--- config.mk ---
export PLATFORM = ihp-sg13g2
export DESIGN_NAME = frame_header_builder
export DESIGN_NICKNAME = d
export VERILOG_FILES = /design/src/rtl/frame_head_pkg.sv /design/src/rtl/frame_head_csum.sv /design/src/rtl/frame_header_builder.sv
export SDC_FILE = /design/constraint.sdc
export NUM_CORES = 1
export LEC_CHECK = 0
export ABC_AREA = 1
export BUFFER_PORTS_ARGS = -buffer_cell sg13g2_buf_4
export CAP_MARGIN = 20
export CORE_ASPECT_RATIO = 1.4
export CORE_MARGIN = 22
export CORE_UTILIZATION = 40
export CTS_CLUSTER_DIAMETER = 80
export DETAILED_ROUTE_END_ITERATION = 7
export PLACE_DENSITY = 0.64
export SYNTH_ARGS = -nofsm -noshare
export SYNTH_HDL_FRONTEND = slang
export SYNTH_HIERARCHICAL = 1
export SYNTH_SLANG_ARGS = --single-unit
--- constraint.sdc ---
create_clock -name i_clk -period 2.01 [get_ports i_clk]
set_clock_uncertainty 0.1 [all_clocks]
set_input_delay 0.3015 -clock i_clk [delete_from_list [all_inputs] [get_ports i_clk]]
set_output_delay 0.3015 -clock i_clk [all_outputs]
set_load 0.05 [all_outputs]
--- src/rtl/frame_head_pkg.sv ---
// Shared constants for the frame header builder: header word positions and
// parameter legality checks used at elaboration time.
package frame_head_pkg;

  // Header word positions
  localparam int IDX_SYNC  = 0;
  localparam int IDX_CNT   = 1;
  localparam int IDX_W     = 2;
  localparam int IDX_H     = 3;
  localparam int IDX_USER0 = 4;
  localparam int IDX_PAD0  = 8;

  // Legal parameter ranges
  localparam int DW_MIN = 8;
  localparam int DW_MAX = 32;
  localparam int HEAD_LENGTH_MIN = 9;
  localparam int HEAD_LENGTH_MAX = 256;

  function automatic bit dw_legal(input int dw);
    return (dw >= DW_MIN) && (dw <= DW_MAX);
  endfunction

  function automatic bit head_length_legal(input int hl);
    return (hl >= HEAD_LENGTH_MIN) && (hl <= HEAD_LENGTH_MAX);
  endfunction

endpackage

--- src/rtl/frame_head_csum.sv ---
// Running modulo-2^DW sum of header words. A clear restarts the sum and may
// load the first word in the same cycle so the window's first word counts.
module frame_head_csum #(
  parameter int DW = 16
) (
  input  logic          i_clk,
  input  logic          i_rst_n,
  input  logic          i_clr,
  input  logic          i_add,
  input  logic [DW-1:0] i_data,
  output logic [DW-1:0] o_sum
);

  logic [DW-1:0] sum_reg;

  // Accumulate added words; clear (optionally seeding with data) on request
  always_ff @(posedge i_clk) begin
    if (!i_rst_n) begin
      sum_reg <= '0;
    end else if (i_clr) begin
      sum_reg <= i_add ? i_data : '0;
    end else if (i_add) begin
      sum_reg <= sum_reg + i_data;
    end
  end

  assign o_sum = sum_reg;

endmodule

--- src/rtl/frame_header_builder.sv ---
// Frame header builder: emits a fixed-format header (sync, frame count,
// image size, user words, padding) one word per cycle while i_head_vld is
// high, one cycle behind the request. Counts windows and flags windows whose
// length differs from HEAD_LENGTH.
// Optional build macro FRAME_HEAD_CHECKSUM_EN: the last header word carries
// the modulo-2^DW sum of the preceding words instead of the pad word.
import frame_head_pkg::*;

module frame_header_builder #(
  parameter int          DW          = 16,
  parameter int          HEAD_LENGTH = 32,
  parameter logic [31:0] SYNC_WORD   = 32'h0000_BB66,
  parameter logic [31:0] PAD_WORD    = 32'h0000_FFFF
) (
  input  logic            i_clk,
  input  logic            i_rst_n,
  input  logic [DW-1:0]   i_img_w,
  input  logic [DW-1:0]   i_img_h,
  input  logic [4*DW-1:0] i_user,
  input  logic            i_head_vld,
  output logic [DW-1:0]   o_head,
  output logic            o_head_vld,
  output logic [DW-1:0]   o_frame_cnt,
  output logic            o_len_err
);

  // Index must hold HEAD_LENGTH itself so an overlong window can saturate there
  localparam int IW = $clog2(HEAD_LENGTH + 1);

  localparam logic [DW-1:0] SYNC_W = SYNC_WORD[DW-1:0];
  localparam logic [DW-1:0] PAD_W  = PAD_WORD[DW-1:0];

  localparam logic [IW-1:0] K_SYNC  = IW'(IDX_SYNC);
  localparam logic [IW-1:0] K_CNT   = IW'(IDX_CNT);
  localparam logic [IW-1:0] K_W     = IW'(IDX_W);
  localparam logic [IW-1:0] K_H     = IW'(IDX_H);
  localparam logic [IW-1:0] K_USER0 = IW'(IDX_USER0);
  localparam logic [IW-1:0] K_PAD0  = IW'(IDX_PAD0);
  localparam logic [IW-1:0] K_FULL  = IW'(HEAD_LENGTH);

  generate
    if (!dw_legal(DW) || !head_length_legal(HEAD_LENGTH)) begin : g_bad_params
      $error("frame_header_builder: DW must be 8..32 and HEAD_LENGTH 9..256");
    end
  endgenerate

  // Registered state
  logic            head_vld_reg;
  logic [DW-1:0]   head_reg;
  logic            len_err_reg;
  logic [DW-1:0]   frame_cnt_reg;
  logic [IW-1:0]   idx_reg;
  logic            over_reg;
  logic [DW-1:0]   snap_cnt_reg;
  logic [DW-1:0]   snap_w_reg;
  logic [DW-1:0]   snap_h_reg;
  logic [4*DW-1:0] snap_user_reg;

  // Next-state values
  logic            win_start;
  logic            win_end;
  logic [IW-1:0]   cur_idx;
  logic [IW-1:0]   idx_next;
  logic            over_next;
  logic [DW-1:0]   word_next;
  logic [DW-1:0]   head_next;
  logic            len_err_next;
  logic [DW-1:0]   frame_cnt_next;

  logic [DW-1:0]   user_words [4];

  // Split the snapshotted user bus into individual words
  genvar gi;
  generate
    for (gi = 0; gi < 4; gi++) begin : g_user_words
      assign user_words[gi] = snap_user_reg[gi*DW +: DW];
    end
  endgenerate

  // Window edges are seen against the previous cycle's request, which is
  // exactly the registered output qualifier; reset clears it so a request
  // held through reset release starts a fresh window.
  assign win_start = i_head_vld && !head_vld_reg;
  assign win_end   = !i_head_vld && head_vld_reg;
  assign cur_idx   = win_start ? '0 : idx_reg;

`ifdef FRAME_HEAD_CHECKSUM_EN
  localparam logic [IW-1:0] K_LAST     = IW'(HEAD_LENGTH - 1);
  localparam logic [IW-1:0] K_CSUM_END = IW'(HEAD_LENGTH - 2);

  logic          csum_add;
  logic [DW-1:0] csum_sum;

  // Only words ahead of the checksum slot are summed
  assign csum_add = i_head_vld && (cur_idx <= K_CSUM_END);

  frame_head_csum #(
    .DW(DW)
  ) u_csum (
    .i_clk   (i_clk),
    .i_rst_n (i_rst_n),
    .i_clr   (win_start),
    .i_add   (csum_add),
    .i_data  (word_next),
    .o_sum   (csum_sum)
  );
`endif

  // Select the header word for the current index
  always_comb begin
    word_next = PAD_W;
    if (cur_idx == K_SYNC) begin
      word_next = SYNC_W;
    end else if (cur_idx == K_CNT) begin
      word_next = snap_cnt_reg;
    end else if (cur_idx == K_W) begin
      word_next = snap_w_reg;
    end else if (cur_idx == K_H) begin
      word_next = snap_h_reg;
    end else if ((cur_idx >= K_USER0) && (cur_idx < K_PAD0)) begin
      word_next = user_words[cur_idx[1:0]];
`ifdef FRAME_HEAD_CHECKSUM_EN
    end else if (cur_idx == K_LAST) begin
      word_next = csum_sum;
`endif
    end
  end

  // Index advance, overlong tracking, window-end bookkeeping
  always_comb begin
    head_next      = i_head_vld ? word_next : '0;
    idx_next       = idx_reg;
    over_next      = over_reg;
    len_err_next   = 1'b0;
    frame_cnt_next = frame_cnt_reg;

    if (i_head_vld) begin
      idx_next = (cur_idx == K_FULL) ? K_FULL : cur_idx + IW'(1);
    end

    // Saturated index cannot tell HEAD_LENGTH from longer; this flag can
    if (win_start) begin
      over_next = 1'b0;
    end else if (i_head_vld && (cur_idx == K_FULL)) begin
      over_next = 1'b1;
    end

    if (win_end) begin
      frame_cnt_next = frame_cnt_reg + DW'(1);
      len_err_next   = (idx_reg != K_FULL) || over_reg;
    end
  end

  // Output, counter and index registers
  always_ff @(posedge i_clk) begin
    if (!i_rst_n) begin
      head_vld_reg  <= 1'b0;
      head_reg      <= '0;
      len_err_reg   <= 1'b0;
      frame_cnt_reg <= '0;
      idx_reg       <= '0;
      over_reg      <= 1'b0;
    end else begin
      head_vld_reg  <= i_head_vld;
      head_reg      <= head_next;
      len_err_reg   <= len_err_next;
      frame_cnt_reg <= frame_cnt_next;
      idx_reg       <= idx_next;
      over_reg      <= over_next;
    end
  end

  // Freeze header fields at window start so mid-window input changes are ignored
  always_ff @(posedge i_clk) begin
    if (!i_rst_n) begin
      snap_cnt_reg  <= '0;
      snap_w_reg    <= '0;
      snap_h_reg    <= '0;
      snap_user_reg <= '0;
    end else if (win_start) begin
      snap_cnt_reg  <= frame_cnt_reg;
      snap_w_reg    <= i_img_w;
      snap_h_reg    <= i_img_h;
      snap_user_reg <= i_user;
    end
  end

  assign o_head      = head_reg;
  assign o_head_vld  = head_vld_reg;
  assign o_frame_cnt = frame_cnt_reg;
  assign o_len_err   = len_err_reg;

endmodule

==> results of run 1 <==
==> cell type report <==
class	count	share of cell area [%]
Sequential cell	153	40.7
Multi-Input combinational cell	441	22.1
Timing Repair Buffer	274	18.4
Clock buffer	49	8.17
Tie cell	153	6.03
Inverter	141	4.34
Clock inverter	7	0.207
==> path summary, 6_finish.rpt <==
| path | start | to |
|---|---|---|
| worst min register to register | snap_h_reg[5] | snap_h_reg[5] |
| worst min-delay path | i_user[57] | snap_user_reg[57] |
| worst max-delay path | o_head_vld | snap_user_reg[0] |
| worst max register to register | o_head_vld | snap_user_reg[0] |
==> layer usage <==
| metal | global-route usage, % | up-vias |
|---|---|---|
| Metal4 | 0 | 4 |
| Metal1 | - | 3499 |
| Metal2 | 21.9 | 2885 |
| Metal3 | 12.1 | 128 |
| Metal5 | 0 | - |
==> kinds of logic after synthesis <==
group | after synthesis
AOI/OAI and AO/OA | 317
buffers and inverters | 195
DFF | 153
and+or+nand+nor | 124
other | 1
==> per-stage QoR <==
step                      cell area (um2)  utilization [%]  hold slack, ns  total power, uW  setup WS, ns
after CTS                           18400             58.7         0.00138             8490         0.234
after detailed placement            16100             51.3           0.181             5010        0.0305
after floorplan                     13900                -           0.166             4730         0.375
after global routing                18400             58.7         0.00106             8720        0.0708
final                               18400             58.7          0.0196             8460         0.215
after global placement              16100             51.3           0.179             5000        0.0953
==> power by group <==
group          internal, uW  switching (uW)
logic                   274             357
registers              4340            69.1
clock network          2370            1050
==> worst reg2reg max path, stage delays in order, from the launching register on <==
cell and delay (ns):
sg13g2_dfrbpq_1 0.22, sg13g2_nor2_1 0.12, sg13g2_buf_1 0.14, sg13g2_buf_1 0.20
sg13g2_buf_1 0.19, sg13g2_buf_1 0.17, sg13g2_buf_1 0.18, sg13g2_buf_1 0.19
sg13g2_o21ai_1 0.09, sg13g2_a21oi_1 0.07
==> what timing repair did <==
| action | in CTS | in global routing |
|---|---|---|
| setup buffers | 0 | 0 |
| hold buffers | 48 | 0 |
| gates resized for setup | 0 | 0 |
| endpoints found under the hold margin | 48 | 0 |
==> placed cells by master (no fill, tap or decap) <==
master,count
sg13g2_nor2b_1,1
sg13g2_nand3_1,14
sg13g2_inv_1,146
sg13g2_nand2_1,31
sg13g2_nor2_1,39
sg13g2_buf_1,91
sg13g2_a22oi_1,26
sg13g2_dfrbpq_1,153
sg13g2_nor2b_2,1
sg13g2_inv_16,1
sg13g2_dlygate4sd3_1,48
sg13g2_nor3_1,24
sg13g2_buf_2,3
sg13g2_buf_4,132
sg13g2_nor2_2,4
sg13g2_a21oi_1,133
sg13g2_tiehi,153
sg13g2_nand2_2,2
sg13g2_buf_16,16
sg13g2_buf_8,33
sg13g2_nor3_2,3
sg13g2_nor4_1,2
sg13g2_inv_2,1
sg13g2_o21ai_1,139
sg13g2_nand4_1,3
sg13g2_a221oi_1,19
==> impl_results.md, run 1 <==
- Compound-gate portion of the synthesized area: 23.6%
- Leakage power: 0.936 uW
- Critical Path, Cell by Cell: nor2_1, buf_1, buf_1, buf_1, buf_1, buf_1, buf_1, o21ai_1, a21oi_1
- Max Clk Rate: 557 MHz
- Share of the yosys chip area belonging to registers: 58.6%
- Critical Path AT: 1.94 ns
- Slew Limit Headroom: 85.4%
- Number of max-fanout violations in the final report: 1
- IO buf count: 132
- Finished Layout Cells: 1218
- Slowest CP cell: sg13g2_dfrbpq_1
- Slew of the pin with the lowest slew margin: 0.366 ns
- Core region area: 31300 um2
- CP peak stage delay: 0.22 ns
- CP Max Fanout: 8
- Mean Syn Cell Area: 16.2 um2
- Placed cell count: 1114
- Detailed-route wire length per cell: 24.7 um
- Netlist Area Pre-Place: 12800 um2
- Outcome: finished, violations left
- Metal2 layer wirelength in the final routing: 16.8 mm
- Routed Metal3 length: 12.6 mm
- Library cell with the highest instance count after synthesis: sg13g2_dfrbpq_1
- Layout cell share with drive strength beyond 1: 16.1%
- Number of flip-flops in the largest register: 64
- Max Cap Viol: 0
- Final worst path period need: 1.79 ns
- Metal4 WL post-DR: 651 um
- Hold path depth: 3
- Crit. path cell count: 9
- Residual overflow from global routing: 0
- Number of flip-flops and latches in the synthesized netlist: 153
- Unrepaired setup endpoints after global routing: false
- Num ports: 133
- Crit start category: register
- Final Slew Violations: 0
- Number of global-route vias before repair: 6625
- Initial DRT Pass Iterations: 5
- Largest area contributor in the synthesized netlist: sg13g2_dfrbpq_1
- Initial antenna violation count: 0
- Largest cells by area after synthesis: sg13g2_dfrbpq_1 59%, sg13g2_o21ai_1 9.9%, sg13g2_a21oi_1 9.4%, sg13g2_inv_1 5.9%, sg13g2_buf_1 2.9%
- WP buf/inv: 6
- Sort of element at the end of the critical path: register
- Combinational family with the most area after synthesis: compound AO/OA/AOI/OAI gates
- Worst Reg-to-Reg Cells: 9
- Post-route DRC violation count: 0
- Site row count: 55
- DRC marker count from the first detailed-route iteration: 323
- Area taken by flip-flops and latches: 7500 um2
- CTS H-Tree Depth: 5
- Largest net degree at the start of global routing: 17
- Synthesized instance count: 790
- Vert. Die Dim: 256 um
- Power per cell area: 460 nW/um2
- Failing checks: fanout limit
- Total half-perimeter wirelength after legalization and detailed placement: 24.1 mm
- Final Wtd Congestion: 0.535
- Die outline width: 195 um
- Clock root cell: sg13g2_buf_8
- List of most frequent post-synthesis cells: 153 x sg13g2_dfrbpq_1, 139 x sg13g2_inv_1, 139 x sg13g2_o21ai_1
- Highest metal layer used by the detailed router: Metal5
- Starting utilization of the core area: 40.9%
- Crit path top cell by count: sg13g2_buf_1
- IR drop worst, VDD: 5.73 mV
- CTS tree: built
- Worst hold-check path type: input port to register
- Type of the setup path with the least slack: register to register
- Top flip-flop cell by instance count after synthesis: sg13g2_dfrbpq_1
- Area fraction of the dominant cell type after synthesis: 58.6%
- Required time reported for the critical path endpoint: 2.15 ns
- Total CTS buffers: 49
- Post-Route Setup TNS: 0 ns
- Antenna violation net count after detailed routing: 0
- Final period utilization: 89.3%
- Number of sinks on the clock net: 153
- Register-to-register setup slack: 0.22 ns
- Final count of negative-setup-slack endpoints: 0
- Signed area change from the synthesized netlist to the final layout: 43.8%
- Via/cell ratio: 5.35
- Floorplan die area: 49900 um2
- Buffers from clock root to sink, at most: 3
- Share of synthesized cell area in and, or, nand and nor gates: 8.15%
- Number of antenna diodes: 0
- Total wire length: 30.1 mm
- Warnings, synthesis: 3
- Clock transition at the register clock pins on the worst setup and hold paths after CTS: 0.03 ns
- Area occupied by multi-input gates: 4070 um2
- Wire length of the first global-routing pass: 45.9 mm
- Fraction of synthesized area in multiplexers: 0%
- Number of library cell types mapped by synthesis: 23
- Number of well taps: 0
- Final Hold Viols: 0
- Global-route usage over all layers: 8.20%
- Via count: 6516
- Family with the most delay on the worst path: buffers and inverters
- Fraction of synthesized cell area in xor and xnor cells: 0%
- Source-to-sink clock delay at the later pin of the worst-skew pair: 0.37 ns
- Filler cell count in the final layout: 1680
- # nets final: 1312
No activity file was read; power rests on OpenSTA's default activity.
==> run 2, diff against run 1 <==
Settings changed: BUFFER_PORTS_ARGS -buffer_cell sg13g2_buf_4 to default, DONT_BUFFER_PORTS from default to 1, PLACE_DENSITY 0.64 to default, PLACE_DENSITY_LB_ADDON from default to 0.08.
==> impl_results.md, run 2 (synthesis results as in run 1) <==
- Number of flip-flops in the largest register: 64
- Worst hold-check path type: input port to register
- Area after DPL: 14000 um2
- Number of antenna diodes: 0
- Worst setup path endpoint: idx_reg[0]
- Max Cap Viol: 0
- Max Clk Rate: 540 MHz
- Largest net degree at the start of global routing: 102
- Number of well taps: 0
- Detailed-route wire length per cell: 27.8 um
- Total half-perimeter wirelength after legalization and detailed placement: 24.1 mm
- Reg-to-reg endpoint: idx_reg[0]
- IO buf count: 0
- Source-to-sink clock delay at the later pin of the worst-skew pair: 0.37 ns
- Unrepaired setup endpoints after global routing: false
- Worst setup path startpoint: o_head_vld
- Global-route usage over all layers: 8.46%
- Clock root cell: sg13g2_buf_8
- Initial DRT Pass Iterations: 4
- Leakage power: 0.987 uW
- Vert. Die Dim: 256 um
- Signed area change from the synthesized netlist to the final layout: 34.8%
- Wire length of the first global-routing pass: 47.0 mm
- Worst hold-check slack: -0.0577 ns
- Residual overflow from global routing: 0
- Buffers from clock root to sink, at most: 3
- Clock transition at the register clock pins on the worst setup and hold paths after CTS: 0.02 ns
- Failing checks: hold timing, fanout limit
- DRC marker count from the first detailed-route iteration: 327
- Placed cell count: 959
- Post-route cell area: 17300 um2
- IR drop worst, VDD: 5.27 mV
- Number of global-route vias before repair: 6565
- Power per cell area: 485 nW/um2
- Commonest non-fill, non-tap cells in the layout: 153 x sg13g2_dfrbpq_1, 153 x sg13g2_tiehi, 146 x sg13g2_inv_1
- Slew Limit Headroom: 87.9%
- Register-to-register setup slack: 0.16 ns
- Sort of element at the end of the critical path: register
- Num ports: 133
- Final period utilization: 92.1%
- Final Slew Violations: 0
- Core region area: 31300 um2
- Post-Route Setup TNS: 0 ns
- Antenna violation net count after detailed routing: 0
- Site row count: 55
- Total wire length: 31.2 mm
- Number of sinks on the clock net: 153
- Final Wtd Congestion: 0.536
- Starting utilization of the core area: 40.9%
- Required time reported for the critical path endpoint: 2.16 ns
- CTS tree: built
- Via/cell ratio: 5.53
- Post-route DRC violation count: 0
- Crit start category: register
- Floorplan die area: 49900 um2
- Finished Layout Cells: 1122
- Via count: 6209
- Final Hold Viols: 91
- Total CTS buffers: 49
- Die outline width: 195 um
- Type of the setup path with the least slack: register to register
- Outcome: finished, violations left
- Layout cell share with drive strength beyond 1: 5.79%
- CTS H-Tree Depth: 5
- # nets final: 1216
- Initial antenna violation count: 0
- Slew of the pin with the lowest slew margin: 0.304 ns
- Critical Path AT: 2.00 ns
- Worst Reg-to-Reg Cells: 10
- Final worst path period need: 1.85 ns
- Launch instance of the worst register-to-register path: o_head_vld
- Number of max-fanout violations in the final report: 1
- CP Max Fanout: 8
- Final count of negative-setup-slack endpoints: 0
[run 2: changes by cell type in the layout (fill, tap and decap cells not counted), sizes merged]
cell         delta
buf           -151
dlygate4sd3    +55
[run 2: worst min-delay path by stage]
stage	startpoint	to	slack [ns]	cells after the start
global route	i_rst_n	snap_user_reg[17]	0.02	2
global placement	snap_h_reg[1]	snap_h_reg[1]	0.18	2
floorplan	snap_user_reg[59]	snap_user_reg[59]	0.17	2
detailed placement	snap_h_reg[11]	snap_h_reg[11]	0.19	2
CTS	i_rst_n	snap_cnt_reg[1]	0.005	2
finish	i_rst_n	snap_user_reg[53]	-0.06	2
[run 2: metrics by stage]
stage | power (uW) | setup WS [ns] | util (%)
floorplan | 4730 | 0.375 | -
global placement | 4850 | 0.206 | 44.7
detailed placement | 4860 | 0.133 | 44.7
CTS | 8400 | 0.155 | 55.0
global route | 8630 | 0.0157 | 55.1
finish | 8360 | 0.159 | 55.1
[run 2: area by class of cell]
| class | instances | area (um2) |
|---|---|---|
| Clock buffer | 49 | 1500 |
| Tie cell | 153 | 1110 |
| Timing Repair Buffer | 178 | 2240 |
| Sequential cell | 153 | 7500 |
| Fill cell | 1758 | 14100 |
| Inverter | 141 | 798 |
| Clock inverter | 7 | 38.1 |
| Multi-Input combinational cell | 441 | 4070 |
[run 2: power breakdown]
group	total, uW	internal, uW	switching, uW
combinational	501	216	285
sequential	4460	4340	116
clock	3400	2370	1030
total	8360	6930	1430
[run 2: layer usage]
| metal | vias up | GRT usage [%] | routed length, um |
|---|---|---|---|
| Metal5 | - | 0 | 0 |
| Metal4 | 0 | 0.0626 | 499 |
| Metal3 | 88 | 12.3 | 12900 |
| Metal2 | 2824 | 22.8 | 17800 |
| Metal1 | 3297 | - | - |
[run 2: what timing repair did]
action,4_1_cts,5_1_grt
endpoints found under the hold margin,104,0
setup buffers,0,1
setup endpoints to repair,0,1
hold buffers,103,0
resized for setup,0,0
[run 2: worst max-delay path, stage by stage, from the launching register on]
cell	delay, ns
sg13g2_dfrbpq_1	0.19
sg13g2_nor2_1	0.22
sg13g2_inv_2	0.09
sg13g2_o21ai_1	0.10
sg13g2_buf_1	0.23
sg13g2_inv_1	0.07
sg13g2_nor2_1	0.11
sg13g2_nand3_1	0.09
sg13g2_nor2_1	0.09
sg13g2_a221oi_1	0.05
sg13g2_dlygate4sd3_1	0.40
==> run 3, diff against run 2 <==
Settings changed: HOLD_SLACK_MARGIN from default to 0.1.
==> impl_results.md, run 3 (synthesis results as in run 1) <==
- Outcome: finished, violations left
- Failing checks: fanout limit
- IO buf count: 0
- Residual overflow from global routing: 0
- Number of flip-flops in the largest register: 64
- Commonest non-fill, non-tap cells in the layout: 188 x sg13g2_dlygate4sd3_1, 153 x sg13g2_dfrbpq_1, 153 x sg13g2_tiehi
- Worst min-delay path startpoint: snap_h_reg[1]
- # nets final: 1305
- Wire length of the first global-routing pass: 50.4 mm
- Number of sinks on the clock net: 153
- Critical Path AT: 2.03 ns
- Buffers from clock root to sink, at most: 3
- Crit start category: input port
- Most common library cell in the layout ignoring fill and taps: sg13g2_dlygate4sd3_1
- Area occupied by multi-input gates: 4070 um2
- Filler cell count in the final layout: 1672
- Slew Limit Headroom: 85.2%
- Post-route DRC violation count: 0
- Number of antenna diodes: 0
- Floorplan die area: 49900 um2
- Max Clk Rate: 533 MHz
- Max Cap Viol: 0
- Total power consumption of the routed design: 8520 uW
- Slowest CP cell: sg13g2_dlygate4sd3_1
- Site row count: 55
- IR drop worst, VDD: 6.39 mV
- Final worst path period need: 1.88 ns
- Num ports: 133
- Number of well taps: 0
- Type of the setup path with the least slack: input port to register
- Source-to-sink clock delay at the later pin of the worst-skew pair: 0.37 ns
- Sort of element at the end of the critical path: register
- Family with the most delay on the worst path: simple AND/OR/NAND/NOR gates
- Total half-perimeter wirelength after legalization and detailed placement: 24.1 mm
- Unrepaired setup endpoints after global routing: false
- CP Max Fanout: 5
- Vert. Die Dim: 256 um
- Detailed-route wire length per cell: 27.7 um
- Register-to-register setup slack: 0.18 ns
- CTS H-Tree Depth: 5
- Leakage power: 0.928 uW
- Worst Reg-to-Reg Cells: 8
- Power per cell area: 456 nW/um2
- Total wire length: 33.6 mm
- Slew of the pin with the lowest slew margin: 0.372 ns
- Core region area: 31300 um2
- Final count of negative-setup-slack endpoints: 0
- Area taken by flip-flops and latches: 7500 um2
- Signed area change from the synthesized netlist to the final layout: 45.9%
- Clock root cell: sg13g2_buf_8
- Clock transition at the register clock pins on the worst setup and hold paths after CTS: 0.03 ns
- Worst-case hold path end point: snap_h_reg[1]
- Metal4 usage in global routing: 0%
- GR Layer Usage Metal2: 24.8%
- Number of max-fanout violations in the final report: 1
- Initial antenna violation count: 0
- Most crowded layer after global routing: Metal2
- Finished Layout Cells: 1211
- CP peak stage delay: 0.42 ns
- Via/cell ratio: 5.54
- Launch instance of the worst register-to-register path: o_head_vld
- Metal4 WL post-DR: 753 um
- WP buf/inv: 2
- CTS tree: built
- Starting utilization of the core area: 40.9%
- Die outline width: 195 um
- Number of global-route vias before repair: 7009
- DRC marker count from the first detailed-route iteration: 412
- Worst hold-check path type: register to register
- Critical Path, Cell by Cell: inv_16, dlygate4sd3_1, nand2_2, nor2_2, nand4_1, nor3_2, nand4_1, nor3_2, nand3_1, nand2_1, nor2b_2
- Total CTS buffers: 49
- Initial DRT Pass Iterations: 4
- Metal2 layer wirelength in the final routing: 19.4 mm
- Largest net degree at the start of global routing: 90
- Via count: 6704
- Antenna violation net count after detailed routing: 0
- Required time reported for the critical path endpoint: 2.16 ns
- Final period utilization: 93.4%
- Post-Route Setup TNS: 0 ns
- Reg-to-reg endpoint: snap_user_reg[44]
- Layout cell share with drive strength beyond 1: 5.78%
- Hold path depth: 2
- Routed Metal3 length: 13.4 mm
- Final Slew Violations: 0
- Global-route usage over all layers: 9.01%
- Placed cell count: 959
- Metal3 capacity usage during global routing: 12.7%
- Final Hold Viols: 0
- Final Wtd Congestion: 0.536
[run 3: cell count changes in the layout (fill, tap and decap cells not counted)]
cell	previous run	this run
sg13g2_nor2_2	4	5
sg13g2_dlygate4sd3_1	103	188
sg13g2_nor2_1	39	38
sg13g2_buf_2	3	7
[run 3: cell type report]
cell class	count	share of cell area [%]
sequential	153	40.1
multi-input combinational	441	21.8
timing repair buffer	267	19.6
clock buffer	49	8.05
tie	153	5.94
inverter	141	4.27
clock inverter	7	0.204
[run 3: metrics by stage]
stage | util (%) | cell area, um2 | hold WS (ns) | setup slack (ns)
final | 59.6 | 18700 | 0.192 | 0.133
after global routing | 59.6 | 18700 | 0.208 | 0.0140
after CTS | 59.4 | 18600 | 0.195 | 0.0229
after detailed placement | 44.7 | 14000 | 0.190 | 0.133
after global placement | 44.7 | 14000 | 0.183 | 0.206
after floorplan | - | 13900 | 0.166 | 0.375
[run 3: layer usage]
layer / vias to the layer above / part of all wire, %
Metal1: 3475 / -
Metal2: 3100 / 58
Metal3: 129 / 40
Metal4: 0 / 2.2
Metal5: - / 0
[run 3: how the worst max path moves through the flow]
stage / from / endpoint / slack, ns / depth (start not counted)
after floorplan: o_head_vld / o_frame_cnt[15] / 0.37 / 9
after global placement: i_head_vld / snap_user_reg[27] / 0.21 / 9
after detailed placement: i_head_vld / snap_user_reg[27] / 0.13 / 9
after CTS: o_head_vld / snap_user_reg[1] / 0.02 / 9
after global routing: i_head_vld / o_frame_cnt[15] / 0.01 / 11
final: i_head_vld / o_frame_cnt[15] / 0.13 / 11
[run 3: timing repair]
item,in CTS,in global routing
resized for setup,0,5
hold buffers,188,0
hold endpoints to repair,126,0
setup endpoints to repair,0,38
setup buffers,0,4
[run 3: tightest hold or removal path: cells and delay by family, from the launching register on]
kind / cells / cell delay (ns)
AOI/OAI and AO/OA: 1 / 0.05
buffers and inverters: 1 / 0.03
DFF: 1 / 0.18
[run 3: where the power goes]
part / total (uW) / switching (uW) / internal (uW)
registers: 4460 / 117 / 4340
clock network: 3410 / 1040 / 2370
logic: 650 / 312 / 338
